**src/rtl/insn_prefetch_queue.sv**
```systemverilog
// Instruction prefetcher: walks sequential word addresses from a redirectable PC,
// issues one bus read at a time and buffers returned words with their PC in a FIFO.
module insn_prefetch_queue #(
   parameter int unsigned DEPTH    = 4,
   parameter logic [29:0] RESET_PC = 30'd0
) (
   input  logic                         clk,
   input  logic                         rst,
   input  logic                         enable,
   input  logic                         redirect,
   input  logic [29:0]                  redirect_pc,
   output logic                         out_valid,
   output logic [31:0]                  out_insn,
   output logic [29:0]                  out_pc,
   input  logic                         out_pop,
   output logic [$clog2(DEPTH+1)-1:0]   level,
   output logic [29:0]                  insn_addr,
   output logic                         insn_start,
   input  logic                         insn_ready,
   input  logic [31:0]                  insn_data_rd
);

   localparam int unsigned PTR_W = (DEPTH > 1) ? $clog2(DEPTH) : 1;
   localparam int unsigned LVL_W = $clog2(DEPTH + 1);

   typedef enum logic [1:0] {
      S_IDLE = 2'd0,
      S_WAIT = 2'd1,
      S_DROP = 2'd2
   } state_t;

   state_t             state_q, state_d;
   logic [29:0]        next_pc_q, next_pc_d;
   logic [29:0]        addr_q, addr_d;
   logic [LVL_W-1:0]   count_q, count_d;
   logic [PTR_W-1:0]   rd_ptr_q, rd_ptr_d;
   logic [PTR_W-1:0]   wr_ptr_q, wr_ptr_d;
   logic [61:0]        mem_q [DEPTH];
   logic [61:0]        mem_d [DEPTH];

   logic               full;
   logic               push;
   logic               pop_ok;

   assign full   = (count_q == LVL_W'(DEPTH));
   assign pop_ok = out_pop && (count_q != '0) && !redirect;

   always_comb begin
      state_d    = state_q;
      next_pc_d  = next_pc_q;
      addr_d     = addr_q;
      insn_start = 1'b0;
      push       = 1'b0;
      case (state_q)
         S_IDLE: begin
            if (enable && !full && !redirect) begin
               insn_start = 1'b1;
               addr_d     = next_pc_q;
               state_d    = S_WAIT;
            end
         end
         S_WAIT: begin
            if (insn_ready && !redirect) begin
               push      = 1'b1;
               next_pc_d = next_pc_q + 30'd1;
               state_d   = S_IDLE;
            end else if (redirect && insn_ready) begin
               state_d = S_IDLE;
            end else if (redirect) begin
               state_d = S_DROP;
            end
         end
         S_DROP: begin
            if (insn_ready) begin
               state_d = S_IDLE;
            end
         end
         default: state_d = S_IDLE;
      endcase
      if (redirect) begin
         next_pc_d = redirect_pc;
      end
   end

   // The bus address is presented combinationally in the start cycle, then held.
   assign insn_addr = insn_start ? next_pc_q : addr_q;

   always_comb begin
      mem_d    = mem_q;
      rd_ptr_d = rd_ptr_q;
      wr_ptr_d = wr_ptr_q;
      count_d  = count_q;
      if (redirect) begin
         rd_ptr_d = '0;
         wr_ptr_d = '0;
         count_d  = '0;
      end else begin
         if (push) begin
            mem_d[wr_ptr_q] = {next_pc_q, insn_data_rd};
            wr_ptr_d        = wr_ptr_q + PTR_W'(1);
         end
         if (pop_ok) begin
            rd_ptr_d = rd_ptr_q + PTR_W'(1);
         end
         count_d = count_q + LVL_W'(push) - LVL_W'(pop_ok);
      end
   end

   always_ff @(posedge clk) begin
      if (rst) begin
         state_q   <= S_IDLE;
         next_pc_q <= RESET_PC;
         addr_q    <= '0;
         count_q   <= '0;
         rd_ptr_q  <= '0;
         wr_ptr_q  <= '0;
      end else begin
         state_q   <= state_d;
         next_pc_q <= next_pc_d;
         addr_q    <= addr_d;
         count_q   <= count_d;
         rd_ptr_q  <= rd_ptr_d;
         wr_ptr_q  <= wr_ptr_d;
      end
   end

   // Storage carries no reset; occupancy alone decides what is valid.
   always_ff @(posedge clk) begin
      mem_q <= mem_d;
   end

   assign out_valid         = (count_q != '0);
   assign {out_pc, out_insn} = mem_q[rd_ptr_q];
   assign level             = count_q;

endmodule
```
**config.mk**
```make
export PLATFORM = asap7
export DESIGN_NAME = insn_prefetch_queue
export DESIGN_NICKNAME = d
export VERILOG_FILES = /design/src/rtl/insn_prefetch_queue.sv
export SDC_FILE = /design/constraint.sdc
export NUM_CORES = 1
export LEC_CHECK = 0
export ABC_CLOCK_PERIOD_IN_PS = 1570
export BUFFER_PORTS_ARGS = -buffer_cell BUFx4_ASAP7_75t_R
export CAP_MARGIN = 10
export CORE_AREA = 1 1 19.7 19.9
export CORNER = WC
export DETAILED_ROUTE_END_ITERATION = 6
export DIE_AREA = 0 0 20.7 20.9
export GPL_TIMING_DRIVEN = 1
export PLACE_DENSITY = 0.86
export SETUP_SLACK_MARGIN = 40.0
export SLEW_MARGIN = 40
export SYNTH_ARGS = -nofsm -noshare
export SYNTH_HDL_FRONTEND = slang
export SYNTH_SLANG_ARGS = --single-unit
```
**constraint.sdc**
```tcl
# times in ps, capacitances in fF
create_clock -name clk -period 1570 [get_ports clk]
set_input_delay 78.5 -clock clk [delete_from_list [all_inputs] [get_ports clk]]
set_output_delay 78.5 -clock clk [all_outputs]
set_load 1 [all_outputs]
```
==> impl_metrics.ini <==
[place]
place_ws_ps = 811.3
portBuffers = 164
hpwl_um = 2803
dpl_cell_area_um2 = 234.7
routabilityCongestion = 0.5447

[route]
drc = 0
drt_iter0_drc = 285
wirelength_um = 4251
via_per_inst = 7.508
ant_nets = 0
drt_first_pass_iters = 4
wl_per_cell_um = 2.093
vias = 15250

[synthesis]
synth_area_leaders = DFFHQNx1 42%, AO21x1 10%, NOR2x1 6.1%, AND2x2 6.0%, NAND2x1 6.0%
synthCells = 1735
synth_area_um2 = 219.8
yosysUniqueCellTypes = 33
yosysTopAreaCell = DFFHQNx1
synth.yosys.seq_area_share_pct = 42.06
synth_seq_cells = 317
avgSynthCellArea_um2 = 0.1267
async_flop_share_pct = 0
ys_warn_count = 1
synth_commonest_cells = 317 x DFFHQNx1, 261 x AO21x1, 153 x NOR2x1
syn_nets = 1804
synth_top_area_share_pct = 42.06
yosys_most_used_dff = DFFHQNx1
yosys.cell_count.top_type = DFFHQNx1

[clock_network]
cts_hold_buf = 39
cts_root_buffer = BUFx4
clock_sinks = 317
cts_resized = 0
clk_latency_ps = 138
cts_buffer_depth = 3
clock_tree.htree_level_count = 2
cts_buffers = 39
clk_pin_slew_worst_paths_ps = 24
cts_tree = built
post-cts-setup-buffer-count = 0

[global_routing]
grt_usage_pct = 11.71
grt.overflow.total = 0
grt_pass1_wl_um = 6839
grt_pass1_vias = 14240
grt_max_degree = 97

[die]
core-area_um2 = 347.1
initial_utilization_pct = 63.31
rows = 69
ios = 165
die_w_um = 20.70
dieArea_um2 = 432.6
die_y_um = 20.90

[cells_and_area]
final_util_pct = 71.61
drive_gt1_share_pct = 34.39
antenna-diode-count = 0
final_area_um2 = 248.5
fill_cells = 1721
nNetsFinal = 1940
syn2layout_area_growth_pct = 13.10

[sta]
rsz0062_at_grt = no
min_period_over_period_pct = 49.31
fin_setup_tns_ps = 0
fin_crit_ps = 774.1
hold_violations = 0
setup_viol = 0
fin_skew_ps = 10.21
slew_headroom_pct = 35.94
max_slew.worst_pin.slew_ps = 205.0
whs_ps = 9.839
drv_slew = 0
fmax_mhz = 1292
worst_slack_ps = 795.9

[worst_setup_path]
path_cells = BUFx4 -> INVx1 -> AND4x1 -> OAI21x1 -> BUFx5 -> INVx1 -> BUFx2 -> AND2x2 -> AOI21x1 -> BUFx4
worst_setup_path_end_kind = output pin
path_delay_family = buffers and inverters
path_buf_inv = 6
cp_slowest_cell = INVx1
rrSetupSlack_ps = 979
slowest_delay_ps = 105
cp.arrival_ps = 696
crit_fanout = 46
worstPathRequired_ps = 1492
worst_setup_path_start_kind = primary input
crit_type = primary input to output pin

[power_and_ir_drop]
ir_drop_v = 0.0006080
p_per_area_nw_per_um2 = 1797
leakage_nw = 3534

[run_status]
status = finished, final reports clean

[worst_hold_path]
hold_class = primary input to register

[flow_run]
cap_violations = 0
[final timing paths]
check | from | endpoint | cells after the start
worst min-delay path | redirect_pc[21] | next_pc_q[21]$_SDFFE_PP0P_ | 4
worst min register to register | mem_q[182]$_DFFE_PP_ | mem_q[182]$_DFFE_PP_ | 1
worst max-delay path | redirect | insn_addr[15] | 10
worst max register to register | state_q[0]$_SDFFE_PP0P_ | mem_q[214]$_DFFE_PP_ | 7
[power breakdown]
part	internal, mW	total, mW	switching, mW
clock	0.0776	0.141	0.0637
combinational	0.0513	0.0848	0.0311
sequential	0.211	0.220	0.00795
[through the flow]
step / std cells / power [mW]
after floorplan: 1735 / 0.2780
after global placement: 1900 / 0.3085
after detailed placement: 1918 / 0.3099
after CTS: 2020 / 0.4478
after global routing: 2031 / 0.4590
final: 2031 / 0.4466
[layout by cell type (no fill, tap or decap), types with 2 or more instances in the layout]
| cell type | Yosys | routed |
|---|---|---|
| BUFx16f | 0 | 5 |
| AO21x1 | 261 | 261 |
| OR4x1 | 20 | 20 |
| AOI221x1 | 2 | 2 |
| BUFx5 | 0 | 2 |
| BUFx8 | 0 | 36 |
| OAI21x1 | 9 | 9 |
| NAND2x1 | 151 | 151 |
| XNOR2x2 | 6 | 6 |
| BUFx12f | 0 | 7 |
| OA211x2 | 68 | 68 |
| AO32x1 | 15 | 15 |
| BUFx6f | 2 | 6 |
| AND2x2 | 151 | 151 |
| BUFx4 | 0 | 171 |
| BUFx12 | 0 | 3 |
| AND3x1 | 10 | 10 |
| AOI21x1 | 82 | 82 |
| BUFx24 | 0 | 2 |
| AO221x1 | 3 | 3 |
| AOI211x1 | 31 | 31 |
| BUFx3 | 16 | 11 |
| AND4x1 | 3 | 3 |
| OA21x2 | 97 | 97 |
| DFFHQNx1 | 317 | 315 |
| DFFHQNx3 | 0 | 2 |
| OR5x1 | 4 | 4 |
| INVx1 | 150 | 149 |
| BUFx2 | 134 | 59 |
| OR2x2 | 10 | 10 |
| BUFx4f | 2 | 8 |
| AO22x1 | 11 | 11 |
| NOR2x1 | 153 | 153 |
| OR3x1 | 20 | 20 |
[cell families (layout without fill, tap and decap cells)]
group | count (synthesis) | after routing | synth area share [%]
flops | 317 | 317 | 42.06
simple gates | 523 | 523 | 21.06
fa+ha+maj | 1 | 1 | 0.09289
xor+xnor | 7 | 7 | 0.5109
buf+inv | 304 | 462 | 8.307
compound gates | 583 | 583 | 27.97
[layer usage]
metal | routed length [µm] | GRT usage (%)
M7 | 0 | 0
M6 | 3 | 0
M5 | 109 | 2.189
M4 | 467 | 3.290
M3 | 2030 | 23.70
M2 | 1639 | 27.80
[flip-flops by register name, indices dropped and copies added (netlist names)]
signal and count:
state_q 2, addr_q 30, mem_q 248, next_pc_q 30
rd_ptr_q 2, wr_ptr_q 2, level 3
[cell type report]
type                            instances  area (µm²)  share of cell area (%)
Multi-Input combinational cell       1114       109.1                   43.88
Sequential cell                       317       92.50                   37.22
Timing Repair Buffer                  249       27.66                   11.13
Clock buffer                           62       8.617                   3.467
Inverter                              150       6.605                   2.658
Tap cell                              138       4.024                   1.619
Clock inverter                          1     0.07290                 0.02933
[tightest hold or removal path: stages]
cell,delay [ps]
BUFx4,34
INVx1,14
AO21x1,28
AOI21x1,14
Note: power is estimated with default switching activity, not from simulation.
